This run uses the ASAP7 PDK with modified .lib files. The gates' delay, capacitance and power values were changed, so the results differ from those of the original ASAP7. The other PDK files (.lef, .gds, wire RC) are unchanged.

File: src/rtl/video_timing_gen.sv
// Raster timing generator: free-running h/v counters, region decode, registered sync/de/rgb for the TMDS stage.
// Latency: pix_req/pix_x/pix_y combinational from counters; hsync/vsync/de/rgb/frame_start one sys_clk later.
// Backpressure: none; the raster never stalls, upstream must supply pix_data on the edge that closes a pix_req cycle.
// Optional: define TEST_PATTERN_EN to add pattern_sel and an 8-bar colour pattern source.
module video_timing_gen #(
  parameter int H_SYNC   = 96,
  parameter int H_BACK   = 48,
  parameter int H_VALID  = 640,
  parameter int H_FRONT  = 16,
  parameter int V_SYNC   = 2,
  parameter int V_BACK   = 33,
  parameter int V_VALID  = 480,
  parameter int V_FRONT  = 10,
  parameter int SYNC_POL = 1
) (
  input  logic        sys_clk,
  input  logic        sys_rst_n,
`ifdef TEST_PATTERN_EN
  input  logic        pattern_sel,
`endif
  input  logic [23:0] pix_data,
  output logic        pix_req,
  output logic [11:0] pix_x,
  output logic [11:0] pix_y,
  output logic        hsync,
  output logic        vsync,
  output logic        de,
  output logic [7:0]  rgb_red,
  output logic [7:0]  rgb_green,
  output logic [7:0]  rgb_blue,
  output logic        frame_start
);

  localparam int H_TOTAL = H_SYNC + H_BACK + H_VALID + H_FRONT;
  localparam int V_TOTAL = V_SYNC + V_BACK + V_VALID + V_FRONT;

  localparam logic [11:0] H_LAST     = 12'(H_TOTAL - 1);
  localparam logic [11:0] V_LAST     = 12'(V_TOTAL - 1);
  localparam logic [11:0] H_SYNC_END = 12'(H_SYNC);
  localparam logic [11:0] V_SYNC_END = 12'(V_SYNC);
  localparam logic [11:0] H_START    = 12'(H_SYNC + H_BACK);
  localparam logic [11:0] V_START    = 12'(V_SYNC + V_BACK);
  localparam logic [11:0] H_END      = 12'(H_SYNC + H_BACK + H_VALID);
  localparam logic [11:0] V_END      = 12'(V_SYNC + V_BACK + V_VALID);

  // XOR mask turning an active-high region flag into the configured sync polarity
  localparam logic SYNC_INV = (SYNC_POL == 0);

  logic [11:0] h_cnt;
  logic [11:0] v_cnt;
  logic        hs_act;
  logic        vs_act;
  logic        act;
  logic [23:0] rgb_src;

  // Horizontal counter: free-running 0..H_TOTAL-1
  always_ff @(posedge sys_clk or negedge sys_rst_n) begin
    if (!sys_rst_n) begin
      h_cnt <= '0;
    end else if (h_cnt == H_LAST) begin
      h_cnt <= '0;
    end else begin
      h_cnt <= h_cnt + 12'd1;
    end
  end

  // Vertical counter: advances on each horizontal wrap, wraps after V_TOTAL lines
  always_ff @(posedge sys_clk or negedge sys_rst_n) begin
    if (!sys_rst_n) begin
      v_cnt <= '0;
    end else if (h_cnt == H_LAST) begin
      if (v_cnt == V_LAST) begin
        v_cnt <= '0;
      end else begin
        v_cnt <= v_cnt + 12'd1;
      end
    end
  end

  // Region decode on the live counters; pix_req leads the registered de by one cycle
  always_comb begin
    hs_act  = (h_cnt < H_SYNC_END);
    vs_act  = (v_cnt < V_SYNC_END);
    act     = (h_cnt >= H_START) && (h_cnt < H_END) &&
              (v_cnt >= V_START) && (v_cnt < V_END);
    pix_req = act;
    pix_x   = act ? (h_cnt - H_START) : '0;
    pix_y   = act ? (v_cnt - V_START) : '0;
  end

`ifdef TEST_PATTERN_EN
  localparam logic [11:0] BAR_W = 12'(H_VALID / 8);

  logic [2:0] bar_idx;

  // Colour-bar source: white, yellow, cyan, green, magenta, red, blue, black.
  // With that ordering R = ~idx[1], G = ~idx[2], B = ~idx[0], so no lookup table is needed.
  always_comb begin
    bar_idx = 3'(pix_x / BAR_W);
    rgb_src = pattern_sel ? {{8{~bar_idx[1]}}, {8{~bar_idx[2]}}, {8{~bar_idx[0]}}}
                          : pix_data;
  end
`else
  // Pixel source is always the upstream frame buffer
  always_comb begin
    rgb_src = pix_data;
  end
`endif

  // Output stage: sync, de and rgb registered together so they stay aligned at the encoders
  always_ff @(posedge sys_clk or negedge sys_rst_n) begin
    if (!sys_rst_n) begin
      hsync       <= SYNC_INV;
      vsync       <= SYNC_INV;
      de          <= 1'b0;
      rgb_red     <= 8'd0;
      rgb_green   <= 8'd0;
      rgb_blue    <= 8'd0;
      frame_start <= 1'b0;
    end else begin
      hsync       <= hs_act ^ SYNC_INV;
      vsync       <= vs_act ^ SYNC_INV;
      de          <= act;
      rgb_red     <= act ? rgb_src[23:16] : 8'd0;
      rgb_green   <= act ? rgb_src[15:8]  : 8'd0;
      rgb_blue    <= act ? rgb_src[7:0]   : 8'd0;
      frame_start <= (h_cnt == 12'd0) && (v_cnt == 12'd0);
    end
  end

endmodule
File: config.mk
export PLATFORM = asap7
export DESIGN_NAME = video_timing_gen
export DESIGN_NICKNAME = d
export VERILOG_FILES = /design/src/rtl/video_timing_gen.sv
export SDC_FILE = /design/constraint.sdc
export NUM_CORES = 1
export LEC_CHECK = 0
export ABC_AREA = 1
export BC_NLDM_LIB_FILES = /design/modified/asap7sc7p5t_AO_RVT_FF_nldm_211120.lib /design/modified/asap7sc7p5t_INVBUF_RVT_FF_nldm_220122.lib /design/modified/asap7sc7p5t_OA_RVT_FF_nldm_211120.lib /design/modified/asap7sc7p5t_SIMPLE_RVT_FF_nldm_211120.lib /design/modified/asap7sc7p5t_SEQ_RVT_FF_nldm_220123.lib
export BUFFER_PORTS_ARGS = -buffer_cell BUFx2_ASAP7_75t_R
export CORE_UTILIZATION = 55
export CORNER = BC
export CTS_CLUSTER_DIAMETER = 15
export DETAILED_ROUTE_END_ITERATION = 10
export HOLD_SLACK_MARGIN = 8.0
export PLACE_DENSITY = 0.81
export SLEW_MARGIN = 20
export SYNTH_ARGS = -nofsm -noshare
export SYNTH_HDL_FRONTEND = slang
export SYNTH_SLANG_ARGS = --single-unit
File: constraint.sdc
# times in ps, capacitances in fF
create_clock -name sys_clk -period 620 [get_ports sys_clk]
set_clock_uncertainty 20 [all_clocks]
set_input_delay 124 -clock sys_clk [delete_from_list [all_inputs] [get_ports sys_clk]]
set_output_delay 124 -clock sys_clk [all_outputs]
set_load 5 [all_outputs]
File: asap7_excerpts/config.mk
# From asap7/config.mk (excerpt)
# The design's config.mk overrides what is set with ?=.
export DONT_USE_CELLS          = *x1p*_ASAP7* *xp*_ASAP7*
export DONT_USE_CELLS          += SDF* ICG*
export IO_PLACER_H             ?= M4
export IO_PLACER_V             ?= M5
export MIN_ROUTING_LAYER       ?= M2
export MIN_CLK_ROUTING_LAYER   ?= M4
export MAX_ROUTING_LAYER       ?= M7
File: asap7_excerpts/tech.lef
# From asap7/lef/asap7_tech_1x_201209.lef (excerpt)
LAYER M1
  TYPE ROUTING ;
  DIRECTION VERTICAL ;
  PITCH 0.036 ;
  WIDTH 0.018 ;
END M1
LAYER M2
  TYPE ROUTING ;
  DIRECTION HORIZONTAL ;
  WIDTH 0.018 ;
  PITCH 0.045 0.036 ;
END M2
LAYER M3
  TYPE ROUTING ;
  DIRECTION VERTICAL ;
  PITCH 0.036 ;
  WIDTH 0.018 ;
END M3
LAYER M4
  TYPE ROUTING ;
  DIRECTION HORIZONTAL ;
  PITCH 0.048 ;
  WIDTH 0.024 ;
END M4
LAYER M5
  TYPE ROUTING ;
  DIRECTION VERTICAL ;
  PITCH 0.048 ;
  WIDTH 0.024 ;
END M5
LAYER M6
  TYPE ROUTING ;
  DIRECTION HORIZONTAL ;
  PITCH 0.064 ;
  WIDTH 0.032 ;
END M6
LAYER M7
  TYPE ROUTING ;
  DIRECTION VERTICAL ;
  PITCH 0.064 ;
  WIDTH 0.032 ;
  TYPE ROUTING ;
  DIRECTION VERTICAL ;
END M7
# From asap7/lef/asap7sc7p5t_28_R_1x_220121a.lef (excerpt)
SITE asap7sc7p5t
  CLASS CORE ;
  SIZE 0.054 BY 0.270 ;
END asap7sc7p5t
File: asap7_excerpts/setRC.tcl
# From asap7/setRC.tcl (excerpt)
# kohm/um and fF/um, for estimates until the routed wires are extracted.
set_layer_rc -layer M2 -resistance 4.62311E-02 -capacitance 1.84542E-01
set_layer_rc -layer M3 -resistance 3.63251E-02 -capacitance 1.53955E-01
set_layer_rc -layer M4 -resistance 2.03083E-02 -capacitance 1.89434E-01
set_layer_rc -layer M5 -resistance 1.93005E-02 -capacitance 1.71593E-01
set_layer_rc -layer M6 -resistance 1.18619E-02 -capacitance 1.76146E-01
set_layer_rc -layer M7 -resistance 1.25311E-02 -capacitance 1.47030E-01
set_wire_rc -signal -resistance 3.23151E-02 -capacitance 1.73323E-01
set_wire_rc -clock -resistance 5.13971E-02 -capacitance 1.44549E-01
File: asap7_excerpts/modified/cells.lib
/* Modified .lib (not the original ASAP7 values) */
/* Excerpt of the modified library that the flow read. Cells: for some kinds of gate, the type with
   the most total area after synthesis of the first run. Some cells of the worst setup path after
   layout of the first run are included. Delay tables are given for some arcs of that path, cut to
   the rows and columns near its slews and loads. The other tables are samples, cut to their first
   index points. All files have the units and conditions of the first. Everything else is left out.
   */
/* /design/modified/asap7sc7p5t_AO_RVT_FF_nldm_211120.lib (modified) */
library (asap7sc7p5t_AO_RVT_FF_nldm_211120) {
  delay_model : table_lookup;
  capacitive_load_unit (1,ff);
  leakage_power_unit : "1pW";
  time_unit : "1ps";
  voltage_unit : "1V";
  input_threshold_pct_fall : 50;
  input_threshold_pct_rise : 50;
  nom_voltage : 0.77;
  output_threshold_pct_fall : 50;
  output_threshold_pct_rise : 50;
  slew_lower_threshold_pct_fall : 10;
  slew_lower_threshold_pct_rise : 10;
  slew_upper_threshold_pct_fall : 90;
  slew_upper_threshold_pct_rise : 90;
  lu_table_template (delay_template_7x7_x1) {
    variable_1 : input_net_transition;
    variable_2 : total_output_net_capacitance;
  }
  cell (AO21x1_ASAP7_75t_R) {
    area : 0.08748;
    leakage_power () {
      value : 83.6554;
    }
    pin (Y) {
      direction : output;
      function : "(A1 * A2) + (B)";
      timing () {
        related_pin : "A1";
        timing_sense : positive_unate;
        timing_type : combinational;
        cell_rise (delay_template_7x7_x1) {
          index_1 ("5, 10, 20");
          index_2 ("0.72, 1.44");
          values ( \
            "13.0438, 15.4501", \
            "13.9726, 16.3828", \
            "15.5103, 17.9647" \
          );
        }
      }
    }
    pin (A1) {
      direction : input;
      capacitance : 0.675809;
    }
    pin (A2) {
      direction : input;
      capacitance : 0.691249;
    }
    pin (B) {
      direction : input;
      capacitance : 0.691565;
    }
  }
}
/* /design/modified/asap7sc7p5t_INVBUF_RVT_FF_nldm_220122.lib (modified) */
library (asap7sc7p5t_INVBUF_RVT_FF_nldm_211120) {
  lu_table_template (delay_template_7x7_x1) {
    variable_1 : input_net_transition;
    variable_2 : total_output_net_capacitance;
  }
  cell (BUFx2_ASAP7_75t_R) {
    area : 0.0729;
    pin (Y) {
      direction : output;
      function : "A";
      timing () {
        related_pin : "A";
        timing_sense : positive_unate;
        timing_type : combinational;
        cell_fall (delay_template_7x7_x1) {
          index_1 ("5, 10");
          index_2 ("1.44, 2.88, 5.76, 11.52");
          values ( \
            "14.6007, 17.01, 21.1689, 28.7357", \
            "16.386, 18.7972, 22.9241, 30.4886" \
          );
        }
      }
    }
    pin (A) {
      direction : input;
      capacitance : 0.536649;
    }
  }
  cell (BUFx6f_ASAP7_75t_R) {
    area : 0.1458;
    leakage_power () {
      value : 174.823;
    }
    pin (Y) {
      direction : output;
      function : "A";
    }
    pin (A) {
      direction : input;
      capacitance : 1.23984;
    }
  }
  cell (INVx1_ASAP7_75t_R) {
    area : 0.04374;
    leakage_power () {
      value : 34.8993;
    }
    pin (Y) {
      direction : output;
      function : "!A";
    }
    pin (A) {
      direction : input;
      capacitance : 0.772599;
    }
  }
  cell (INVx2_ASAP7_75t_R) {
    area : 0.05832;
    pin (Y) {
      direction : output;
      function : "!A";
      timing () {
        related_pin : "A";
        timing_sense : negative_unate;
        timing_type : combinational;
        cell_fall (delay_template_7x7_x1) {
          index_1 ("20, 40, 80");
          index_2 ("2.88, 5.76, 11.52");
          values ( \
            "9.74719, 14.0095, 20.8002", \
            "12.5015, 18.1926, 26.7147", \
            "15.7897, 23.3536, 35.0025" \
          );
        }
      }
    }
    pin (A) {
      direction : input;
      capacitance : 1.49211;
    }
  }
}
/* /design/modified/asap7sc7p5t_OA_RVT_FF_nldm_211120.lib (modified) */
library (asap7sc7p5t_OA_RVT_FF_nldm_211120) {
  lu_table_template (delay_template_7x7_x1) {
    variable_1 : input_net_transition;
    variable_2 : total_output_net_capacitance;
  }
  cell (OAI21x1_ASAP7_75t_R) {
    area : 0.11664;
    leakage_power () {
      value : 65.9337;
    }
    pin (Y) {
      direction : output;
      function : "(!A1 * !A2) + (!B)";
      timing () {
        related_pin : "A1";
        timing_sense : negative_unate;
        timing_type : combinational;
        cell_fall (delay_template_7x7_x1) {
          index_1 ("10, 20");
          index_2 ("1.44, 2.88");
          values ( \
            "8.44941, 11.5598", \
            "9.77383, 13.3187" \
          );
        }
      }
    }
    pin (A1) {
      direction : input;
      capacitance : 1.12768;
    }
    pin (A2) {
      direction : input;
      capacitance : 0.981817;
    }
    pin (B) {
      direction : input;
      capacitance : 1.25479;
    }
  }
}
/* /design/modified/asap7sc7p5t_SIMPLE_RVT_FF_nldm_211120.lib (modified) */
library (asap7sc7p5t_SIMPLE_RVT_FF_nldm_250407) {
  lu_table_template (delay_template_7x7) {
    variable_1 : input_net_transition;
    variable_2 : total_output_net_capacitance;
  }
  power_lut_template (power_template_7x7) {
    variable_1 : input_transition_time;
    variable_2 : total_output_net_capacitance;
  }
  cell (AND2x2_ASAP7_75t_R) {
    area : 0.08748;
    cell_leakage_power : 93.2173;
    leakage_power () {
      value : 93.2173;
    }
    pin (Y) {
      direction : output;
      function : "(A * B)";
      timing () {
        related_pin : "A";
        timing_sense : positive_unate;
        timing_type : combinational;
        cell_fall (delay_template_7x7) {
          index_1 ("80, 160");
          index_2 ("1.44, 2.88, 5.76");
          values ( \
            "26.3574, 28.4259, 31.7314", \
            "35.0755, 37.3773, 40.9406" \
          );
        }
      }
      internal_power () {
        related_pin : "B";
        rise_power (power_template_7x7) {
          index_1 ("5, 10, 20");
          index_2 ("1.44, 2.88, 5.76");
          values ( \
            "0.623672, 0.644499, 0.664545", \
            "0.614241, 0.632446, 0.65452", \
            "0.602373, 0.613633, 0.637278" \
          );
        }
      }
    }
    pin (A) {
      direction : input;
      capacitance : 0.701253;
    }
    pin (B) {
      direction : input;
      capacitance : 0.715494;
    }
  }
  cell (NAND2x1_ASAP7_75t_R) {
    area : 0.08748;
    cell_leakage_power : 79.5949;
    leakage_power () {
      value : 79.5949;
    }
    pin (Y) {
      direction : output;
      function : "(!A) + (!B)";
    }
    pin (A) {
      direction : input;
      capacitance : 1.12214;
    }
    pin (B) {
      direction : input;
      capacitance : 1.12377;
    }
  }
  cell (NAND3x1_ASAP7_75t_R) {
    area : 0.16038;
    pin (Y) {
      direction : output;
      function : "(!A) + (!B) + (!C)";
      timing () {
        related_pin : "A";
        timing_sense : negative_unate;
        timing_type : combinational;
        cell_rise (delay_template_7x7) {
          index_1 ("10, 20");
          index_2 ("2.88, 5.76, 11.52");
          values ( \
            "16.4089, 25.0654, 41.9411", \
            "20.0302, 28.7091, 45.6452" \
          );
        }
      }
    }
    pin (A) {
      direction : input;
      capacitance : 1.47751;
    }
    pin (B) {
      direction : input;
      capacitance : 1.43724;
    }
    pin (C) {
      direction : input;
      capacitance : 1.38675;
    }
  }
  cell (NOR2x1_ASAP7_75t_R) {
    area : 0.08748;
    cell_leakage_power : 38.5332;
    leakage_power () {
      value : 38.5332;
    }
    pin (Y) {
      direction : output;
      function : "(!A * !B)";
    }
    pin (A) {
      direction : input;
      capacitance : 1.25286;
    }
    pin (B) {
      direction : input;
      capacitance : 1.26982;
    }
  }
  cell (NOR2x2_ASAP7_75t_R) {
    area : 0.1458;
    pin (Y) {
      direction : output;
      function : "(!A * !B)";
      timing () {
        related_pin : "B";
        timing_sense : negative_unate;
        timing_type : combinational;
        cell_rise (delay_template_7x7) {
          index_1 ("40, 80, 160");
          index_2 ("1.44, 2.88, 5.76");
          values ( \
            "12.923, 16.9239, 23.4654", \
            "16.3836, 21.6504, 30.2125", \
            "21.0558, 27.8954, 39.0024" \
          );
        }
      }
    }
    pin (A) {
      direction : input;
      capacitance : 2.42456;
    }
    pin (B) {
      direction : input;
      capacitance : 2.56057;
    }
  }
  cell (OR2x2_ASAP7_75t_R) {
    area : 0.08748;
    cell_leakage_power : 99.3231;
    leakage_power () {
      value : 99.3231;
    }
    pin (Y) {
      direction : output;
      function : "(A) + (B)";
      timing () {
        related_pin : "A";
        timing_sense : positive_unate;
        timing_type : combinational;
        cell_rise (delay_template_7x7) {
          index_1 ("5, 10, 20");
          index_2 ("1.44, 2.88, 5.76");
          values ( \
            "16.7119, 19.4676, 24.3256", \
            "18.5379, 21.2865, 26.1535", \
            "21.9795, 24.7279, 29.582" \
          );
        }
      }
    }
    pin (A) {
      direction : input;
      capacitance : 0.608566;
    }
    pin (B) {
      direction : input;
      capacitance : 0.606365;
    }
  }
  cell (TIEHIx1_ASAP7_75t_R) {
    area : 0.04374;
    cell_leakage_power : 0.873494;
    leakage_power () {
      value : 0.873494;
    }
    pin (H) {
      direction : output;
      function : "1";
    }
  }
  cell (XOR2x2_ASAP7_75t_R) {
    area : 0.16038;
    cell_leakage_power : 159.297;
    leakage_power () {
      value : 159.297;
    }
    pin (Y) {
      direction : output;
      function : "(A * !B) + (!A * B)";
      timing () {
        related_pin : "A";
        timing_sense : non_unate;
        timing_type : combinational;
        cell_rise (delay_template_7x7) {
          index_1 ("5, 10");
          index_2 ("1.44, 2.88, 5.76");
          values ( \
            "25.1139, 27.9245, 32.7092", \
            "26.7091, 29.5243, 34.3079" \
          );
        }
      }
      internal_power () {
        related_pin : "B";
        rise_power (power_template_7x7) {
          index_1 ("5, 10, 20");
          index_2 ("1.44, 2.88");
          values ( \
            "1.54899, 1.56516", \
            "1.53432, 1.55377", \
            "1.52601, 1.54425" \
          );
        }
      }
    }
    pin (A) {
      direction : input;
      capacitance : 0.985868;
    }
    pin (B) {
      direction : input;
      capacitance : 1.07092;
    }
  }
}
/* /design/modified/asap7sc7p5t_SEQ_RVT_FF_nldm_220123.lib (modified) */
library (asap7sc7p5t_SEQ_RVT_FF_nldm_220123) {
  lu_table_template (delay_template_7x7) {
    variable_1 : input_net_transition;
    variable_2 : total_output_net_capacitance;
  }
  power_lut_template (passive_power_template_7x1) {
    variable_1 : input_transition_time;
  }
  cell (DFFASRHQNx1_ASAP7_75t_R) {
    area : 0.37908;
    leakage_power () {
      value : 163.977;
    }
    pin (QN) {
      direction : output;
      function : "IQN";
      timing () {
        related_pin : "CLK";
        timing_sense : non_unate;
        timing_type : rising_edge;
        cell_fall (delay_template_7x7) {
          index_1 ("20, 40");
          index_2 ("5.76, 11.52");
          values ( \
            "63.1592, 79.313", \
            "67.4704, 83.6341" \
          );
        }
      }
    }
    pin (CLK) {
      direction : input;
      capacitance : 0.518247;
      internal_power () {
        when : "(!D * !RESETN * !SETN * !QN)";
        rise_power (passive_power_template_7x1) {
          index_1 ("5, 10, 20");
          values ( \
            "0.54858, 0.540642, 0.532954" \
          );
        }
      }
    }
    pin (D) {
      direction : input;
      capacitance : 0.642132;
    }
    pin (RESETN) {
      direction : input;
      capacitance : 0.826996;
    }
    pin (SETN) {
      direction : input;
      capacitance : 1.19939;
    }
    ff (IQN,IQNN) {
      clear : "!SETN";
      clocked_on : "CLK";
      next_state : "!D";
      preset : "!RESETN";
    }
  }
}
(results with the modified .lib)
The excerpt's cells in the synthesized netlist of the first run
- cells by type (cell ; number ; area (µm²)):
    DFFASRHQNx1 ; 52 ; 19.712
    AND2x2 ; 54 ; 4.724
    XOR2x2 ; 18 ; 2.887
    INVx1 ; 60 ; 2.624
    NOR2x1 ; 15 ; 1.312
    BUFx6f ; 8 ; 1.166
    NAND2x1 ; 10 ; 0.875
    OAI21x1 ; 7 ; 0.816
    NAND3x1 ; 4 ; 0.642
    AO21x1 ; 7 ; 0.612
    BUFx2 ; 6 ; 0.437
    NOR2x2 ; 2 ; 0.292
    OR2x2 ; 1 ; 0.087
    INVx2 ; 1 ; 0.058
    TIEHIx1 ; 1 ; 0.044
    types not in the excerpt (12) ; 41 ; 4.155
    all cells ; 287 ; 40.445

Worst setup path after layout of the first run, arc by arc
With extracted wires. A load is pins plus wire; the timer also models wire resistance, so a delay can differ from the table's value at that load.
- path type: flip-flop to output port
- launch clock arrival: 45.3 ps
- arcs (cell ; arc ; edge in and out ; input wire delay (ps) ; input slew (ps) ; fanout ; load capacitance (fF) ; arc delay (ps) ; output arrival (ps)):
    DFFASRHQNx1 ; CLK to QN ; rise to fall ; 0.0 ; 37.9 ; 6 ; 7.58 ; 71.7 ; 117.0
    NOR2x2 ; B to Y ; fall to rise ; 0.6 ; 53.3 ; 3 ; 3.86 ; 20.8 ; 138.4
    INVx2 ; A to Y ; rise to fall ; 0.3 ; 27.9 ; 2 ; 3.35 ; 11.4 ; 150.1
    NAND2x2 ; B to Y ; fall to rise ; 0.4 ; 15.0 ; 3 ; 3.32 ; 13.2 ; 163.8
    OAI21x1 ; A1 to Y ; rise to fall ; 0.3 ; 17.8 ; 1 ; 1.76 ; 10.2 ; 174.3
    NAND3x1 ; A to Y ; fall to rise ; 0.2 ; 17.6 ; 2 ; 3.63 ; 21.3 ; 195.8
    NOR2x2 ; A to Y ; rise to fall ; 0.2 ; 35.5 ; 44 ; 34.84 ; 55.8 ; 251.8
    AND2x2 ; A to Y ; fall to fall ; 12.3 ; 120.1 ; 1 ; 0.72 ; 29.6 ; 293.8
    BUFx2 ; A to Y ; fall to fall ; 0.1 ; 7.4 ; 1 ; 5.25 ; 20.9 ; 314.7
- arrival: 315.4 ps
- required time: 476.0 ps
- path slack: 160.6 ps

(results with the modified .lib)
==> results of run 1 <==
## worst min path at each step
stage / slack, ps / to / start
final: 19 / h_cnt[0]$_DFF_PN0_ / h_cnt[0]$_DFF_PN0_
after global routing: 21 / h_cnt[0]$_DFF_PN0_ / h_cnt[0]$_DFF_PN0_
after CTS: 19 / h_cnt[0]$_DFF_PN0_ / h_cnt[0]$_DFF_PN0_
after detailed placement: 21 / h_cnt[0]$_DFF_PN0_ / h_cnt[0]$_DFF_PN0_
after global placement: 20 / h_cnt[0]$_DFF_PN0_ / h_cnt[0]$_DFF_PN0_
after floorplan: 18 / h_cnt[0]$_DFF_PN0_ / h_cnt[0]$_DFF_PN0_
## worst max-delay path, delay by kind of cell, from the launching register on
kind            cells  cell delay, ps
flops               1              72
simple gates        5             141
compound gates      1              10
buf+inv             2              32
## cells in the mapped netlist, types with 3 or more instances
library cell	number	area, sq um
AO21x1	7	0.612
BUFx2	6	0.437
AND2x2	54	4.72
DFFASRHQNx1	52	19.7
BUFx6f	8	1.17
AND4x1	3	0.306
NAND3x1	4	0.642
AND3x1	22	1.92
OA21x2	3	0.306
INVx1	60	2.62
OAI21x1	7	0.816
XOR2x2	18	2.89
NAND2x1	10	0.875
NOR2x1	15	1.31
## sequential cells by signal, summed over array words and instances, names as in the netlist, 8 cells and up
register / flops
h_cnt: 12
rgb_blue: 8
rgb_green: 8
rgb_red: 8
v_cnt: 12
## kinds of logic (layout without fill, tap and decap cells)
family	Yosys count	in the layout	share of synthesized area, %
AOI/OAI and AO/OA	22	22	6.02
buffers and inverters	77	142	11.0
other	2	57	0.216
DFF	52	52	48.7
xor gates and xnor gates	20	20	7.93
and+or+nand+nor	114	114	26.1
## per-layer routing
| metal | GRT usage, % | up-vias | wire, um |
|---|---|---|---|
| M1 | - | 1026 | - |
| M2 | 17.5 | 1409 | 244 |
| M3 | 15.3 | 163 | 320 |
| M4 | 3.10 | 40 | 93 |
| M5 | 2.36 | 0 | 30 |
| M6 | 0 | 0 | 0 |
| M7 | 0 | - | 0 |
## stage by stage
stage	instances	cell area (sq um)	total power [mW]	hold WS, ps	util (%)
after global placement	461	48.2	0.134	20.4	67.5
after detailed placement	461	48.2	0.134	20.5	67.5
after CTS	469	49.2	0.237	18.9	68.8
final	469	49.2	0.237	19.1	68.8
after global routing	469	49.2	0.242	21.0	68.8
after floorplan	342	42.9	0.127	17.5	-
## final cells by class
| class | count | share of cell area (%) |
|---|---|---|
| inverters | 61 | 5.46 |
| multi-input cells | 156 | 32.9 |
| well taps | 62 | 3.68 |
| clock buffers | 7 | 1.78 |
| clock inverters | 1 | 0.178 |
| tie cells | 57 | 5.07 |
| flip-flops and latches | 52 | 40.1 |
| repair buffers | 73 | 10.8 |
## power by group
group	internal, mW	total, mW	switching [mW]
Clock	0.0644	0.107	0.0425
Sequential	0.117	0.117	0
Combinational	0.00486	0.0127	0.00780
==> metrics.md, run 1 <==
| Metric | Value |
|---|---|
| Result of the run | `finished, final reports clean` |
| Die ar. | `approximately 110 sq um` |
| Setup repair after global routing missed its margin | `no` |
| Routability cong. | `~0.50` |
| Seq cells post-synth | `52` |
| Setup crit end | `pix_x[8]` |
| Share of synthesized registers carrying an async set or reset | `100%` |
| TritonCTS buffer count | `5` |
| Post-cts sizing count | `0` |
| Largest net degree at the start of global routing | `53` |
| Final antenna diode count | `0` |
| Number of nets in the final layout | `around 430` |
| Distinct cell type count of the synthesized netlist | `27` |
| Cell with the largest stage delay on the worst path | `DFFASRHQNx1` |
| Count of nets left with antenna violations after detail routing | `0` |
| Total negative setup slack | `0 ps` |
| First-pass GRT wire length | `between 1000 and 1500 um` |
| Share of post-route cells with drive strength above 1 | `40.3%` |
| Area added between synthesis and finish | `21.6%` |
| DRT Wirelength | `689 um` |
| Multi-input gate area in the final layout | `16.2 sq um` |
| Peak VDD IR | `3.19 mV` |
| Post-Place Worst Slack | `219 ps` |
| Endpoint of the most critical register-to-register path | `rgb_blue[6]$_DFF_PN0_` |
| Synthesis Warnings | `1` |
| Critical path, cell by cell | `NOR2x2 > INVx2 > NAND2x2 > OAI21x1 > NAND3x1 > NOR2x2 > AND2x2 > BUFx2` |
| Number of port buffers | `73` |
| CP arrival | `between 300 and 400 ps` |
| Maximum count of clock buffers along a single path | `2` |
| Detailed-route via count | `around 2600` |
| Total DRC errors in the routed layout | `0` |
| Core ar. | `between 70 and 80 sq um` |
| Post-CTS setup-driven buffer insertion count | `0` |
| Hold buffer count at cts | `0` |
| Setup slack after layout | `about 160 ps` |
| Site row count | `31` |
| Sequential cell area | `19.7 sq um` |
| Share of the cycle needed by the critical path after routing | `around 74%` |
| Areal power density over the cells | `~4800 nW/um^2` |
| Mean routed wirelength per cell | `between 1 and 1.5 um` |
| Critical path start-end classification | `flop to primary output` |
| Path type of the worst min-delay path | `flop to flop` |
| 1st-iter DRT viols | `a little under 90` |
| Detailed Place HPWL | `roughly 540 um` |
| Startpoint of the most critical setup path | `v_cnt[0]$_DFFE_PN0P_` |
| Number of iterations in the first detailed-routing pass | `2` |
| Most frequent cells in the layout | `BUFx2, INVx1, AND2x2` |
| Share of the yosys chip area belonging to registers | `between 40% and 50%` |
| Synthesized cell area | `roughly 40 sq um` |
| Worst Max-Slew Pin Slew | `between 150 and 200 ps` |
| Total GRT Usage | `between 7 and 8%` |
| Clock tree from TritonCTS | `built` |
| Number of hold violations in the final report | `0` |
| Cell repeated most along the worst path | `NOR2x2` |
| Via count of the first global-routing pass | `roughly 2500` |
| Upper clock frequency limit | `roughly 2200 MHz` |
| Reported leakage power | `between 20 and 25 nW` |
| Final Critical Period | `between 400 and 500 ps` |
| Endpoint required time on the critical path | `approximately 480 ps` |
| Average cell area after synthesis | `around 0.14 sq um` |
| Top flip-flop cell by instance count after synthesis | `DFFASRHQNx1` |
| Initial Utilization | `a little under three fifths` |
| Die Span X | `around 11 um` |
| Depth of the worst hold-timing path | `0` |
| MaxCap Viol Count | `0` |
| Crit end category | `primary output` |
| Headroom to the max-slew limit | `between 40% and 50%` |
| Worst-skew pair later-pin latency | `roughly 48 ps` |
| Total count of max-transition violations in the final report | `0` |
| Cell count after synthesis | `between 200 and 300` |
| Master cell of the clock root buffer | `BUFx2` |
| Num Clock Sinks | `52` |
| Cell count of the worst reg-to-reg path | `6` |
| IO Count | `79` |
| Slowest Stage Delay on Critical Path | `between 70 and 80 ps` |
| Most common library cell in the layout ignoring fill and taps | `BUFx2` |
| Kind of start point of the critical path | `flop` |
| Filler Cell Count | `roughly 380` |
| Reg-to-reg slack, setup | `between 300 and 400 ps` |
| H-tree levels | `2` |
| Setup-failing EPs final | `0` |
| Largest driver fanout on the critical path | `44` |
| Clock-pin slew on the worst setup and hold paths | `around 40 ps` |
| Drt via density | `5.62` |
| Sum of overflow across all layers after global routing | `0` |
| R2r startpoint | `h_cnt[5]$_DFF_PN0_` |
| Die H | `about 11 um` |
Power figures use the tool's default switching activity.
==> inputs of run 2 (changes only) <==
Settings changed: CORE_UTILIZATION 55 to 49, PLACE_DENSITY 0.81 to 0.76.
Clock period 620 ps to 410 ps, I/O delays scaled along.
(results with the modified .lib)
==> metrics.md, run 2 (synthesis results as in run 1) <==
| Metric | Value |
|---|---|
| Count of nets left with antenna violations after detail routing | `0 (unchanged)` |
| Peak VDD IR | `3.93 mV (was 3.19 mV)` |
| Master cell of the clock root buffer | `BUFx2 (unchanged)` |
| Sum of overflow across all layers after global routing | `0 (unchanged)` |
| Critical path start-end classification | `flop to primary output (unchanged)` |
| Upper clock frequency limit | `roughly 2500 MHz` |
| Worst Max-Slew Pin Slew | `212 ps (was 188 ps)` |
| Die ar. | `123 sq um (was 112 sq um)` |
| Maximum count of clock buffers along a single path | `2 (unchanged)` |
| First-pass GRT wire length | `1120 um (was 1140 um)` |
| Number of nets in the final layout | `433 (was 432)` |
| 1st-iter DRT viols | `45 (was 89)` |
| CP arrival | `292 ps (was 315 ps)` |
| R2r startpoint | `h_cnt[5]$_DFF_PN0_ (unchanged)` |
| Wire length on M2 | `242 um (was 244 um)` |
| Die Span X | `11.1 um (was 10.6 um)` |
| Most frequent cells in the layout | `BUFx2, INVx1, AND2x2 (unchanged)` |
| Largest registers in the final layout | `h_cnt: 12 flops, v_cnt: 12 flops (unchanged)` |
| Share of post-route cells with drive strength above 1 | `40.4% (was 40.3%)` |
| IO Count | `79 (unchanged)` |
| Die H | `11.1 um (was 10.6 um)` |
| Initial Utilization | `50.3% (was 56.6%)` |
| Critical path, cell by cell | `NOR2x2 > INVx2 > AND3x1 > OAI21x1 > OAI21x1 > NOR2x2 > AND2x2 > BUFx2 (was NOR2x2 > INVx2 > NAND2x2 > OAI21x1 > NAND3x1 > NOR2x2 > AND2x2 > BUFx2)` |
| Via count of the first global-routing pass | `2443 (was 2499)` |
| Site row count | `33 (was 31)` |
| Depth of the worst hold-timing path | `0 (unchanged)` |
| Post-CTS setup-driven buffer insertion count | `0 (unchanged)` |
| MaxCap Viol Count | `0 (unchanged)` |
| Drt via density | `5.52 (was 5.62)` |
| Crit end category | `primary output (unchanged)` |
| Setup repair after global routing missed its margin | `no (unchanged)` |
| Total DRC errors in the routed layout | `0 (unchanged)` |
| Final Core Density | `61.5% (was 68.8%)` |
| Area added between synthesis and finish | `22.1% (was 21.6%)` |
| H-tree levels | `2 (unchanged)` |
| M3 routed wirelength | `326 um (was 320 um)` |
| Result of the run | `finished, final reports clean (unchanged)` |
| Critical path buffer and inverter count | `2 (unchanged)` |
| M4 WL post-DR | `83 um (was 93 um)` |
| Slowest Stage Delay on Critical Path | `72 ps (about the same)` |
| Final antenna diode count | `0 (unchanged)` |
| Hold buffer count at cts | `0 (unchanged)` |
| Start point of the worst hold path | `h_cnt[0]$_DFF_PN0_ (unchanged)` |
| Number of iterations in the first detailed-routing pass | `2 (unchanged)` |
| Post-cts sizing count | `0 (unchanged)` |
| Worst-skew pair later-pin latency | `47 ps (was 48 ps)` |
| Largest driver fanout on the critical path | `29 (was 44)` |
| Reg-to-reg slack, setup | `125 ps (was 346 ps)` |
| Endpoint required time on the critical path | `308 ps (was 476 ps)` |
| Cell count of the worst reg-to-reg path | `7 (was 6)` |
| Total negative setup slack | `0 ps (unchanged)` |
| Endpoint of the most critical register-to-register path | `rgb_green[4]$_DFF_PN0_ (was rgb_blue[6]$_DFF_PN0_)` |
| Core ar. | `80.4 sq um (was 71.4 sq um)` |
| Number of port buffers | `73 (unchanged)` |
| Routability cong. | `0.506 (was 0.497)` |
| DRT Wirelength | `683 um (was 689 um)` |
| Share of the cycle needed by the critical path after routing | `around 96%` |
| Mean routed wirelength per cell | `1.44 um (was 1.47 um)` |
| Crit-path leading delay family | `simple AND/OR/NAND/NOR gates (unchanged)` |
| Headroom to the max-slew limit | `33.7% (was 41.2%)` |
| Reported leakage power | `23.0 nW (was 22.9 nW)` |
| Most common library cell in the layout ignoring fill and taps | `BUFx2 (unchanged)` |
| Total GRT Usage | `6.97% (was 7.82%)` |
| Cell with the largest stage delay on the worst path | `DFFASRHQNx1 (unchanged)` |
| Largest net degree at the start of global routing | `53 (unchanged)` |
| Areal power density over the cells | `7240 nW/um^2 (was 4820 nW/um^2)` |
| Detailed-route via count | `2617 (was 2638)` |
| Path type of the worst min-delay path | `flop to flop (unchanged)` |
| Final Critical Period | `around 390 ps` |
| Num Clock Sinks | `52 (unchanged)` |
| Total count of max-transition violations in the final report | `0 (unchanged)` |
| Clock-pin slew on the worst setup and hold paths | `41 ps (was 40 ps)` |
| Kind of start point of the critical path | `flop (unchanged)` |
| Number of hold violations in the final report | `0 (unchanged)` |
| Clock tree from TritonCTS | `built (unchanged)` |
| Detailed Place HPWL | `535 um (was 538 um)` |
| Setup-failing EPs final | `0 (unchanged)` |
| TritonCTS buffer count | `5 (unchanged)` |
| Worst hold endpoint | `h_cnt[0]$_DFF_PN0_ (unchanged)` |
==> run 2: cell types whose count changed in the layout (fill, tap and decap cells not counted) <==
cell and delta:
INVx3 +1, BUFx2 -1, INVx4 -1, INVx5 +1, BUFx3 +1
==> run 2: cell type report <==
| cell class | count | area, sq um |
|---|---|---|
| inverter | 61 | 2.68 |
| clock inverter | 2 | 0.175 |
| clock buffer | 6 | 0.802 |
| sequential | 52 | 19.7 |
| timing repair buffer | 74 | 5.41 |
| multi-input combinational | 156 | 16.2 |
| fill | 434 | 31.0 |
| tap | 66 | 1.92 |
| tie | 57 | 2.49 |
==> run 2: worst max path at each step <==
stage                               startpoint       end  slack (ps)  depth (start not counted)
after floorplan           v_cnt[1]$_DFFE_PN0P_  pix_x[0]         117                          8
after global placement    v_cnt[0]$_DFFE_PN0P_  pix_x[1]          76                          8
after detailed placement  v_cnt[0]$_DFFE_PN0P_  pix_x[1]          73                          8
after CTS                 v_cnt[0]$_DFFE_PN0P_  pix_x[1]          15                          8
after global routing      v_cnt[0]$_DFFE_PN0P_  pix_x[3]           3                          8
final                     v_cnt[0]$_DFFE_PN0P_  pix_x[2]          16                          8
==> run 2: metrics by stage <==
stage | cell area [sq um] | total power, mW | hold slack, ps | setup slack (ps) | cells
after detailed placement | 48.4 | 0.202 | 20.1 | 72.6 | 466
after global placement | 48.4 | 0.202 | 20.2 | 76.1 | 466
after global routing | 49.4 | 0.366 | 15.3 | 3.18 | 474
after floorplan | 42.9 | 0.191 | 17.5 | 117 | 342
after CTS | 49.4 | 0.360 | 18.4 | 14.9 | 474
final | 49.4 | 0.358 | 18.5 | 16.3 | 474
==> run 2: power by group <==
part / switching [mW] / internal, mW
clock network: 0.0666 / 0.0945
registers: 0 / 0.177
logic: 0.0117 / 0.00736
total: 0.0783 / 0.279
==> run 2: layer usage <==
metal | global-route usage (%) | share of wire, %
M4 | 2.63 | 12
M7 | 0 | 0
M5 | 2.32 | 4.5
M2 | 15.3 | 35
M3 | 13.9 | 48
M6 | 0 | 0
